`src/rtl/sw_bcd_counter.sv`:
```
// Stopwatch counter: NDIG mixed-radix BCD digits, run/pause FSM, tick prescaler, wrap/saturate overflow.
// Lap-freeze display register is built only when SW_LAP_EN is defined.

module sw_bcd_digit #(
   parameter bit MOD6 = 1'b0
) (
   input  logic       CLK,
   input  logic       RST_N,
   input  logic       clr,
   input  logic       step,
   output logic [3:0] q,
   output logic [3:0] q_nxt,
   output logic       at_max
);
   localparam logic [3:0] MAXV = MOD6 ? 4'd5 : 4'd9;

   // >= so a digit can never climb past its max; it only ever rolls to 0
   assign at_max = (q >= MAXV);

   always_comb begin
      q_nxt = q;
      if (clr)       q_nxt = 4'd0;
      else if (step) q_nxt = at_max ? 4'd0 : q + 4'd1;
   end

   always_ff @(posedge CLK or negedge RST_N)
      if (!RST_N) q <= 4'd0;
      else        q <= q_nxt;
endmodule

module sw_bcd_counter #(
   parameter int              NDIG       = 4,
   parameter logic [NDIG-1:0] RADIX_MASK = 4'b1010,
   parameter int              PRE_DIV    = 1,
   parameter int              WRAP       = 1
) (
   input  logic              CLK,
   input  logic              RST_N,
   input  logic              TICK,
   input  logic              START_STOP,
   input  logic              CLR,
   input  logic              LAP,
   output logic [4*NDIG-1:0] VAL,
   output logic              RUN,
   output logic              OVF,
   output logic              LAP_ACT
);
   typedef enum logic [1:0] {S_IDLE, S_COUNT, S_PAUSE} state_t;

   localparam logic [7:0] PRE_LAST = 8'(PRE_DIV - 1);
   localparam bit         WRAP_EN  = (WRAP != 0);

   state_t               state, state_nxt;
   logic [7:0]           pre, pre_nxt;
   logic                 inc, all_max, ovf_evt, sat_hold;
   logic [NDIG:0]        carry;
   logic [NDIG-1:0]      at_max, step;
   logic [NDIG-1:0][3:0] live, live_nxt;
   logic [4*NDIG-1:0]    shown_nxt;

   // TICK is judged against the pre-edge state, so a starting edge ignores it
   assign inc      = (state == S_COUNT) && TICK && !CLR && (pre == PRE_LAST);
   assign all_max  = carry[NDIG];
   assign ovf_evt  = inc && all_max;
   assign sat_hold = ovf_evt && !WRAP_EN;

   always_comb begin
      carry    = '0;
      carry[0] = 1'b1;
      for (int i = 0; i < NDIG; i++) carry[i+1] = carry[i] & at_max[i];
   end

   generate
      for (genvar g = 0; g < NDIG; g++) begin : g_dig
         assign step[g] = inc & carry[g] & ~sat_hold;
         sw_bcd_digit #(.MOD6(RADIX_MASK[g])) u_dig (
            .CLK    (CLK),
            .RST_N  (RST_N),
            .clr    (CLR),
            .step   (step[g]),
            .q      (live[g]),
            .q_nxt  (live_nxt[g]),
            .at_max (at_max[g])
         );
      end
   endgenerate

   always_comb begin
      pre_nxt = pre;
      if (CLR)                           pre_nxt = 8'd0;
      else if (state == S_COUNT && TICK) pre_nxt = (pre == PRE_LAST) ? 8'd0 : pre + 8'd1;
   end

   always_comb begin
      state_nxt = state;
      case (state)
         S_IDLE:  if (START_STOP) state_nxt = S_COUNT;
         S_COUNT: if (START_STOP || sat_hold) state_nxt = S_PAUSE;
         // a saturated count stays parked until CLR
         S_PAUSE: if (START_STOP && !(OVF && !WRAP_EN)) state_nxt = S_COUNT;
         default: state_nxt = S_IDLE;
      endcase
      if (CLR) state_nxt = S_IDLE;
   end

   always_ff @(posedge CLK or negedge RST_N)
      if (!RST_N) begin
         state <= S_IDLE;
         pre   <= 8'd0;
         RUN   <= 1'b0;
         OVF   <= 1'b0;
         VAL   <= '0;
      end else begin
         state <= state_nxt;
         pre   <= pre_nxt;
         RUN   <= (state_nxt == S_COUNT);
         OVF   <= CLR ? 1'b0 : (OVF | ovf_evt);
         VAL   <= shown_nxt;
      end

`ifdef SW_LAP_EN
   logic              lap_act_nxt, lap_cap;
   logic [4*NDIG-1:0] lap_q, lap_q_nxt;

   // the lap snapshot is the count on display before the LAP edge
   assign lap_cap     = !CLR && LAP && !LAP_ACT;
   assign lap_q_nxt   = lap_cap ? live : lap_q;
   assign lap_act_nxt = CLR ? 1'b0 : (LAP ? !LAP_ACT : LAP_ACT);
   assign shown_nxt   = lap_act_nxt ? lap_q_nxt : live_nxt;

   always_ff @(posedge CLK or negedge RST_N)
      if (!RST_N) begin
         lap_q   <= '0;
         LAP_ACT <= 1'b0;
      end else begin
         lap_q   <= lap_q_nxt;
         LAP_ACT <= lap_act_nxt;
      end
`else
   logic unused_lap;

   assign unused_lap = LAP | (|live);
   assign LAP_ACT    = 1'b0;
   assign shown_nxt  = live_nxt;
`endif
endmodule

```
`config.mk`:
```
export PLATFORM = asap7
export DESIGN_NAME = sw_bcd_counter
export DESIGN_NICKNAME = d
export VERILOG_FILES = /design/src/rtl/sw_bcd_counter.sv
export SDC_FILE = /design/constraint.sdc
export NUM_CORES = 1
export LEC_CHECK = 0
export BUFFER_PORTS_ARGS = -buffer_cell BUFx2_ASAP7_75t_R
export CAP_MARGIN = 5
export CORE_ASPECT_RATIO = 0.6
export CORE_MARGIN = 0.75
export CORE_UTILIZATION = 45
export CORNER = BC
export DETAILED_ROUTE_END_ITERATION = 10
export GPL_TIMING_DRIVEN = 0
export PLACE_DENSITY = 0.78
export SLEW_MARGIN = 5
export SYNTH_ARGS = -nofsm -noshare
export SYNTH_HDL_FRONTEND = slang
export SYNTH_SLANG_ARGS = --single-unit
```
`constraint.sdc`:
```
# times in ps, capacitances in fF
create_clock -name CLK -period 420 [get_ports CLK]
set_input_delay 63 -clock CLK [delete_from_list [all_inputs] [get_ports CLK]]
set_output_delay 63 -clock CLK [all_outputs]
set_load 0.5 [all_outputs]
```
# [Word-level counts from Yosys, hierarchy flattened]
# Cells that the tools add are included.
[totals] regBits=44 latchBits=0 mem_bits_rw=0 rom_bits=0 inputBits=6 mem_count=0
[op_classes] n_addsub=5 multipliers=0 n_div=0 n_lt_le_gt_ge=4 eq_ne=3 shift=0 mux=20 bitwise_logic=7 n_reduce_logical=9
[op_table] operator="$mux W4" count=12
[op_table] operator="$mux W8" count=3
[op_table] operator="$add A4 B1 Y4 const B" count=4
[op_table] operator="$add A8 B1 Y8 const B" count=1
[op_table] operator="$ge A4 B3 Y1 const B" count=2
[op_table] operator="$ge A4 B4 Y1 const B" count=2
[op_table] operator="$logic_not A8 Y1" count=1
[op_table] operator="$and A1 B1 Y1" count=6
[op_table] operator="$mux W2" count=3
[op_table] operator="$eq A2 B1 Y1 const B" count=2
[op_table] operator="$logic_and A1 B1 Y1" count=4
[op_table] operator="$pmux W2 S2" count=1
[op_table] operator="$eq A2 B2 Y1 const B" count=1
[op_table] operator="$logic_not A2 Y1" count=1
[op_table] operator="$reduce_bool A2 Y1" count=1
[op_table] operator="$reduce_or A2 Y1" count=1
[op_table] operator="$logic_not A1 Y1" count=1
[op_table] operator="$mux W1" count=1
[op_table] operator="$or A1 B1 Y1" count=1

# [Longest topological paths before layout]
# Gate-level depths: netlist of the first run.
[depth] depth_word=7 depth_mapped=6 mapped_depth_nobuf=5

# [By module]
# From an unflattened synthesis of the first run, not the netlist that was laid out.
[unflattened] cells_unflattened=214 area_unflattened_um2=31.347
[by_module_without_submodules] mod="sw_bcd_counter" instances=1 cells_per_inst=102 area_each_um2=16.359 seq_area_each_um2=10.235
[by_module_without_submodules] mod="sw_bcd_digit (g_dig[0].u_dig ...)" instances=2 cells_per_inst=28 area_each_um2=3.878 seq_area_each_um2=1.516
[by_module_without_submodules] mod="sw_bcd_digit (g_dig[1].u_dig ...)" instances=2 cells_per_inst=28 area_each_um2=3.616 seq_area_each_um2=1.516

# [Least setup slack after synthesis of the first run]
# OpenSTA, ideal clock, no wires.
[synth_timing] path_kind="in2reg" startpoint="in CLR" endpoint="reg g_dig[3].u_dig.q[1]" setup_time_ps=14.7 t_arrival_ps=190.2 path_slack_ps=215.2 cell_stages=6 path_cell_list="BUFx4f -> INVx2 -> AND4x1 -> AND4x1 -> AND4x1 -> OA21x2"
[synth_between] elab_chain_cells=6
[synth_rtl] element="start, declared" line="41" rtl="input logic CLR,"
[synth_rtl] element="$logic_not A1 Y1" line="62" rtl="assign inc = (state == S_COUNT) && TICK && !CLR && (pre == PRE_LAST);"
[synth_rtl] element="$logic_and A1 B1 Y1 (2 in a row)" line="62"
[synth_rtl] element="$and A1 B1 Y1" line="75" rtl="assign step[g] = inc & carry[g] & ~sat_hold;"
[synth_rtl] element="$mux W4" line="23" rtl="else if (step) q_nxt = at_max ? 4'd0 : q + 4'd1;"
[synth_rtl] element="$mux W4 *" line="22" rtl="if (clr) q_nxt = 4'd0;"
[synth_rtl] element="end signal, assigned" line="28" rtl="else q <= q_nxt;"
[synth_rtl] element="end, declared" line="11" rtl="output logic [3:0] q,"
# Every way passes the cells marked *; elsewhere a longest branch is shown, timed or not.
# A chain may end at the register's enable or synchronous reset.

# [Worst setup path in the final report of the first run]
[layout_timing] startpoint="reg pre[1]" endpoint="reg pre[7]"
[layout_between] elab_chain_cells=4 elab_cells_between_ends=5
[layout_rtl] element="start, declared" line="54" rtl="logic [7:0] pre, pre_nxt;"
[layout_rtl] element="start signal, assigned" line="115" rtl="pre <= pre_nxt;"
[layout_rtl] element="$add A8 B1 Y8 or $logic_not A8 Y1 (tied branches)" line="91" rtl="else if (state == S_COUNT && TICK) pre_nxt = (pre == PRE_LAST) ? 8'd0 : pre + 8'd1;"
[layout_rtl] element="$mux W8 * (2 in a row)" line="91"
[layout_rtl] element="$mux W8 *" line="90" rtl="if (CLR) pre_nxt = 8'd0;"
# Every way passes the cells marked *; elsewhere a longest branch is shown, timed or not. The select of a mux whose other input is x is not followed.

==> flow_summary.yaml, run 1 <==
timing:
  finalCritPeriodShare_pct: 48.0
  maxSlewViolCount: 0
  fin_ws_ps: 218
  fmax_mhz: 4960
  finalSetupTns_ps: 0
  worst_slew_pin_slew_ps: 80.7
  hold_violations: 0
  fin_skew_ps: 3.53
  relSlewSlack_pct: 74.8
  rsz0062_at_grt: "no"
  period_needed_ps: 202
  setup_viol: 0
synthesis:
  yosysTopAreaCell: "DFFASRHQNx1"
  yosysSeqAreaShare_pct: 44.1
  yosysTopAreaCellShare_pct: 44.1
  async_flop_share_pct: 100
  postSynthAreaPerCell_um2: 0.139
  synthTopCellsByCount: "25 x DFFASRHQNx1, 18 x INVx1, 12 x AND3x1, 12 x NAND2x1, 9 x OA21x2"
  synth-main-ff-cell: "DFFASRHQNx1"
  yosysMostFrequentCell: "DFFASRHQNx1"
  syn_inst: 154
  synthTopCellsByArea: "DFFASRHQNx1 44%, AND3x1 4.9%, NAND2x1 4.9%"
  ys_ff_latch: 25
  netlist-cell-type-count: 32
  synth_area_um2: 21.5
  yosysWarnings: 1
cts:
  postCtsHoldBufs: 0
  clk_root_buffer_cell: "BUFx2"
  cts.clk_slew.worst_paths_ps: 31
  cts_setup_buffers: 0
  cts_tree: "done"
  h-tree-depth: 1
  clock_path_buffers: 2
  cts_sinks: 25
  insertion_delay_ps: 37
  cts_resized: 0
  cts_buffers: 3
critical_path:
  required_ps: 446
  critPathTopFamily: "simple AND/OR/NAND/NOR gates"
  cp_data_arrival_time_ps: 228
  crit_end: "pre[7]"
  ff2ff_path_depth: 5
  worst-path-stages: 5
  cp.buffers_inverters: 0
  crit_path_frequent_cell: "OR4x1"
  path_class: "register to register"
  path_cells: "OR4x1, OR4x1, OR3x1, XOR2x2, AND2x2"
  timing.rr.end: "pre[7]"
  startpoint: "pre[1]"
  max_stage_delay_ps: 59
  start_kind: "register"
  cp-end-kind: "register"
  path_max_fanout: 5
  slowest_stage: "DFFASRHQNx1"
  r2r_start: "pre[1]"
  setup.reg_to_reg.worst_slack_ps: 218
placement:
  placed_area_um2: 25.1
  dp_hpwl_um: 291
  gp_congestion: 0.554
  place_ws_ps: 203
  place.port_buffers: 19
layout:
  diodes: 0
  area_delta_synth_final_pct: 18.3
  final_nets: 210
  postLayoutCellArea_um2: 25.4
  drive_gt1_share_pct: 30.5
die:
  die_width_um: 10.4
  dieHeight_um: 6.85
  io-pin-count: 25
  die-area_um2: 71.4
  start_util_pct: 47.0
  core_um2: 45.7
  rows: 19
grt:
  grt_use_total_pct: 7.01
  grt_pass1_wl_um: 656
  grt_pass1_vias: 1436
  grt_max_degree: 26
  grt_overflow: 0
routing:
  totalWireLength_um: 383
  avgViaCountPerCell: 6.41
  ant_nets: 0
  drt_drc_violations_left: 0
  vias: 1545
  drt_pass1_iterations: 3
  wl_per_cell_um: 1.59
  drtIter0Drc: 40
min_path:
  hold_class: "primary input to asynchronous set/reset pin"
pwr:
  ir_worst_vdd_mv: 1.64
  p_per_area_nw_per_um2: 4140
  leakage_nw: 12.6
  power_uw: 105
status:
  status: "finished clean"
run:
  drv_cap: 0
worst min path at each step:
stage | slack [ps] | end | cells past startpoint | startpoint
after floorplan | 42 | VAL[11] | 1 | VAL[11]
after global placement | 44 | VAL[11] | 1 | VAL[11]
after detailed placement | 44 | VAL[11] | 1 | VAL[11]
after CTS | 31 | VAL[3] | 2 | CLR
after global routing | 30 | VAL[3] | 2 | CLR
final | 31 | g_dig[3].u_dig.q[1] | 1 | RST_N
worst register-to-register path, stage by stage (launching register included):
cell	delay (ps)
DFFASRHQNx1	59
OR4x1	30
OR4x1	36
OR3x1	27
XOR2x2	25
AND2x2	14
per-layer routing:
metal / part of all wire (%) / track usage (%) / vias up / routed length (um)
M1: - / - / 598 / -
M2: 44 / 17.8 / 836 / 169
M3: 44 / 12.5 / 98 / 167
M4: 10 / 2.96 / 13 / 39
M5: 1.8 / 1.30 / 0 / 7
M6: 0 / 0 / 0 / 0
M7: 0 / 0 / - / 0
registers in the layout, summed over array words and instances, names as in the netlist:
register / flops
RUN: 1
state: 1
OVF: 1
g_dig.u_dig.q: 12
pre: 8
VAL: 2
where the power goes:
part	internal (mW)	switching, mW
Sequential	0.0497	0.00115
Clock	0.0128	0.0276
Combinational	0.00458	0.00923
Total	0.0671	0.0380
per-stage QoR:
| step | utilization [%] | std cells | hold WS [ps] |
|---|---|---|---|
| after floorplan | - | 180 | 42.1 |
| after global routing | 55.6 | 241 | 30.3 |
| after global placement | 54.9 | 237 | 43.9 |
| after CTS | 55.6 | 241 | 30.8 |
| final | 55.6 | 241 | 31.3 |
| after detailed placement | 54.9 | 237 | 44.1 |
placed cells by master, fill, tap and decap left out, types with 2 or more instances in the layout:
master       Yosys  layout
DFFASRHQNx1     25      25
TIEHIx1          1      25
AOI21x1          3       3
INVx2            2       2
TIELOx1          1       3
NAND2x1         12      12
XOR2x2           3       3
OR2x2            4       4
OAI21x1          6       6
AO31x2           2       2
AND4x1           7       7
OR3x1            7       7
OA21x2           9       9
AO21x1           8       8
OR5x1            4       4
INVx1           18      18
AND2x2           7       7
AND3x1          12      12
OR4x1            4       4
BUFx2            5      28
NOR2x1           3       3
cell families (layout without fill, tap and decap cells):
| logic type | after synthesis | in the layout | share of synthesized area (%) |
|---|---|---|---|
| DFF | 25 | 25 | 44.1 |
| other | 2 | 28 | 0.407 |
| xor gates and xnor gates | 4 | 4 | 2.99 |
| and+or+nand+nor | 65 | 65 | 28.7 |
| AOI/OAI and AO/OA | 31 | 31 | 16.6 |
| buffers and inverters | 27 | 50 | 7.13 |
final cells by class:
| type | instances | area (um^2) |
|---|---|---|
| fill | 242 | 20.3 |
| multi-input combinational | 100 | 10.4 |
| sequential | 25 | 9.48 |
| timing repair buffer | 19 | 1.39 |
| tie | 28 | 1.22 |
| tap | 38 | 1.11 |
| inverter | 20 | 0.904 |
| buffer | 7 | 0.627 |
| clock buffer | 4 | 0.292 |
Power figures use the tool's default switching activity.
==> run 2: changes to the inputs <==
- clock period: 420 -> 202 ps (I/O delays scaled with it)
==> flow_summary.yaml, run 2 (same netlist as run 1, synthesis figures left out) <==
die:
  rows: 19
  dieHeight_um: 6.85
  core_um2: 45.7
  io-pin-count: 25
  start_util_pct: 47.0
  die-area_um2: 71.4
  die_width_um: 10.4
pwr:
  p_per_area_nw_per_um2: 8460
  power_uw: 221
  ir_worst_vdd_mv: 3.41
  leakage_nw: 13.7
layout:
  top_register: "g_dig.u_dig.q"
  reg.largest.list: "g_dig.u_dig.q x12, pre x8, VAL x2"
  final_nets: 219
  layout_commonest_cell: "BUFx2"
  area_delta_synth_final_pct: 21.8
  final.fill_count: 245
  post-route-util_pct: 57.2
  multiInputGateArea_um2: 10.4
  diodes: 0
  layoutNonFillerInstCount: 250
  largest_register_ffs: 12
  mostFrequentLayoutCells: "30 x BUFx2, 25 x DFFASRHQNx1, 25 x TIEHIx1, 18 x INVx1"
  drive_gt1_share_pct: 33.5
  regArea_um2: 9.48
  postLayoutCellArea_um2: 26.2
routing:
  ant_nets: 0
  drt_pass1_iterations: 2
  vias: 1626
  drt_drc_violations_left: 0
  drtIter0Drc: 33
  totalWireLength_um: 391
  wl_per_cell_um: 1.56
  avgViaCountPerCell: 6.50
critical_path:
  cp-end-kind: "register"
  path_class: "register to register"
  slowest_stage: "DFFASRHQNx1"
  path_cells: "OR4x1, OR4x1, OR3x1, XOR2x2, AND2x2"
  required_ps: 228
  path_max_fanout: 4
  cp_data_arrival_time_ps: 223
  max_stage_delay_ps: 55
  critPathTopFamily: "simple AND/OR/NAND/NOR gates"
  start_kind: "register"
  cp.buffers_inverters: 0
  crit_path_frequent_cell: "OR4x1"
min_path:
  hold_class: "primary input to asynchronous set/reset pin"
placement:
  place.port_buffers: 19
  dp_cells: 237
  placed_area_um2: 25.1
  gp_congestion: 0.554
  dp_hpwl_um: 291
timing:
  setup_viol: 0
  hold_violations: 0
  worst_slew_pin_slew_ps: 82.1
  fin_skew_ps: 3.61
  finalCritPeriodShare_pct: 97.7
  fmax_mhz: 5070
  maxSlewViolCount: 0
  relSlewSlack_pct: 74.3
  finalSetupTns_ps: 0
  period_needed_ps: 197
cts:
  cts_buffers: 3
  h-tree-depth: 1
  cts_sinks: 25
  cts.clk_slew.worst_paths_ps: 32
  clock_path_buffers: 2
  clk_root_buffer_cell: "BUFx2"
  cts_tree: "done"
  insertion_delay_ps: 38
status:
  status: "finished clean"
grt:
  grt_pass1_vias: 1448
  grt_use_total_pct: 7.04
  grt_overflow: 0
  grt_max_degree: 26
  grt_pass1_wl_um: 661
run:
  drv_cap: 0
==> run 2: stage by stage <==
| stage | hold slack, ps | setup WS [ps] |
|---|---|---|
| 2_1_floorplan | 13.4 | 11.1 |
| 3_3_place_gp | 42.0 | 5.04 |
| 3_5_place_dp | 42.0 | 3.53 |
| 4_1_cts | 10.8 | 2.63 |
| 5_1_grt | 9.71 | -0.0715 |
| 6_report | 9.85 | 4.69 |
==> run 2: worst paths after layout <==
path	start	to	slack [ps]	cells past startpoint
max in group asynchronous	RST_N	g_dig[0].u_dig.q[1]	170	2
worst min-delay path	RST_N	OVF	10	2
worst max register to register	pre[2]	pre[7]	5	5
min in group CLK	CLR	VAL[3]	12	3
worst max-delay path	pre[2]	pre[7]	5	5
worst min register to register	VAL[11]	VAL[11]	45	1
==> run 2: final cells by class <==
cell class / count / share of cell area [%]
timing repair buffer: 28 / 8.19
buffer: 7 / 2.40
inverter: 20 / 3.46
clock buffer: 4 / 1.11
sequential: 25 / 36.2
tie: 28 / 4.68
multi-input combinational: 100 / 39.7
tap: 38 / 4.24
==> run 2: what timing repair did <==
| item | 4_1_cts | 5_1_grt |
|---|---|---|
| hold buffers | 2 | 0 |
| setup buffers | 1 | 6 |
| gates resized for setup | 0 | 0 |
| setup endpoints to repair | 1 | 3 |
| hold endpoints to repair | 2 | 0 |
==> run 2: power breakdown <==
part | leakage, nW | internal (mW) | switching [mW]
registers | 2.50 | 0.103 | 0.00211
logic | 11.0 | 0.0115 | 0.0201
clock network | 0.174 | 0.0267 | 0.0575
==> run 2: metal layers <==
metal	track usage, %	vias up	routed length (um)
M1	-	616	-
M2	17.8	888	164
M3	12.6	106	173
M4	2.96	16	45
M5	1.30	0	7
M6	0	0	0
M7	0	-	0
==> run 3: changes to the inputs <==
- CORE_MARGIN: 0.75 -> unset
==> flow_summary.yaml, run 3 (same netlist as run 1, synthesis figures left out) <==
status:
  status: "finished clean"
die:
  rows: 19
  die-area_um2: 80.3
  core_um2: 45.4
  dieHeight_um: 7.35
  start_util_pct: 47.3
  die_width_um: 10.9
  io-pin-count: 25
timing:
  period_needed_ps: 197
  finalSetupTns_ps: 0
  fmax_mhz: 5080
  rsz0062_at_grt: "no"
  finalCritPeriodShare_pct: 97.5
  setup_viol: 0
  relSlewSlack_pct: 74.5
  worst_slew_pin_slew_ps: 81.6
  hold_violations: 0
  fin_skew_ps: 3.71
  maxSlewViolCount: 0
routing:
  vias: 1558
  drt_pass1_iterations: 4
  totalWireLength_um: 379
  ant_nets: 0
  avgViaCountPerCell: 6.36
  wl_per_cell_um: 1.55
  drt_drc_violations_left: 0
  drtIter0Drc: 41
placement:
  dp_cells: 237
  dp_hpwl_um: 292
  place.port_buffers: 19
  gp_congestion: 0.502
critical_path:
  startpoint: "pre[2]"
  cp_data_arrival_time_ps: 223
  start_kind: "register"
  cp-end-kind: "register"
  crit_end: "pre[7]"
  setup.reg_to_reg.worst_slack_ps: 5
  timing.rr.end: "pre[7]"
  path_max_fanout: 4
  required_ps: 228
  r2r_start: "pre[2]"
  ff2ff_path_depth: 5
  path_class: "register to register"
cts:
  cts.clk_slew.worst_paths_ps: 31
  cts_sinks: 25
  cts_buffers: 3
  clk_root_buffer_cell: "BUFx2"
  h-tree-depth: 1
  cts_tree: "done"
  insertion_delay_ps: 37
  cts_resized: 0
  clock_path_buffers: 2
layout:
  layoutNonFillerInstCount: 245
  regArea_um2: 9.48
  top_register: "g_dig.u_dig.q"
  area_delta_synth_final_pct: 19.8
  reg.largest.list: "g_dig.u_dig.q x12, pre x8, VAL x2"
  final_nets: 214
  layout_commonest_cell: "BUFx2"
  final.fill_count: 260
  largest_register_ffs: 12
  multiInputGateArea_um2: 10.4
  diodes: 0
  drive_gt1_share_pct: 31.9
  mostFrequentLayoutCells: "30 x BUFx2, 25 x DFFASRHQNx1, 25 x TIEHIx1, 18 x INVx1"
grt:
  grt_pass1_wl_um: 622
  grt_use_total_pct: 6.13
  grt_pass1_vias: 1348
  grt_max_degree: 26
  grt_overflow: 0
pwr:
  p_per_area_nw_per_um2: 8450
  leakage_nw: 13.0
  ir_worst_vdd_mv: 3.05
min_path:
  hold_class: "primary input to asynchronous set/reset pin"
run:
  drv_cap: 0
## run 3: changes by cell type in the layout (fill, tap and decap cells not counted)
cell and delta:
BUFx3 -5
## run 3: how the worst min path moves through the flow
stage / to / slack (ps) / depth (start not counted)
after CTS: g_dig[3].u_dig.q[1] / 1 / 1
after detailed placement: VAL[3] / 41 / 2
final: g_dig[3].u_dig.q[1] / 10 / 2
after floorplan: OVF / 13 / 0
after global routing: VAL[3] / 11 / 3
after global placement: VAL[3] / 41 / 2
## run 3: routing by layer
layer  routed length [um]  vias to the layer above  track usage (%)
M7                      0                        -                0
M3                    171                       84             11.2
M4                     36                       13             2.42
M5                      8                        0             1.36
M2                    162                      855             14.9
M6                      0                        0                0
M1                      -                      606                -
## run 3: layout make-up
cell class              count  area share [%]
tie cells                  28            4.76
flip-flops and latches     25            36.8
clock buffers               4            1.13
inverters                  20            3.51
multi-input cells         100            40.4
well taps                  38            4.31
repair buffers             23            6.63
plain buffers               7            2.44
## run 3: critical path, stage by stage, from the launching register on
cell,delay (ps)
DFFASRHQNx1,55
OR4x1,29
OR4x1,35
OR3x1,27
XOR2x2,25
AND2x2,14
## run 3: what timing repair did
| action | in CTS | in global routing |
|---|---|---|
| pin swaps | 1 | 0 |
| hold endpoints to repair | 1 | 5 |
| setup endpoints to repair | 1 | 1 |
| hold buffers | 1 | 1 |
| setup buffers | 0 | 2 |
## run 3: power by group
group	switching [mW]	total (mW)	internal, mW
registers	0.00236	0.106	0.103
logic	0.0194	0.0296	0.0102
clock network	0.0553	0.0819	0.0266
total	0.0771	0.217	0.140
## run 3: metrics by stage
stage	worst slack, ps	power [mW]	area [um^2]	hold WS, ps	util [%]
floorplan	11.1	0.129	22.6	13.4	-
global placement	4.97	0.137	25.1	41.5	55.3
detailed placement	3.60	0.138	25.1	41.4	55.3
CTS	0.957	0.217	25.5	1.27	56.1
global route	0.491	0.225	25.7	10.6	56.6
finish	5.01	0.217	25.7	10.1	56.6
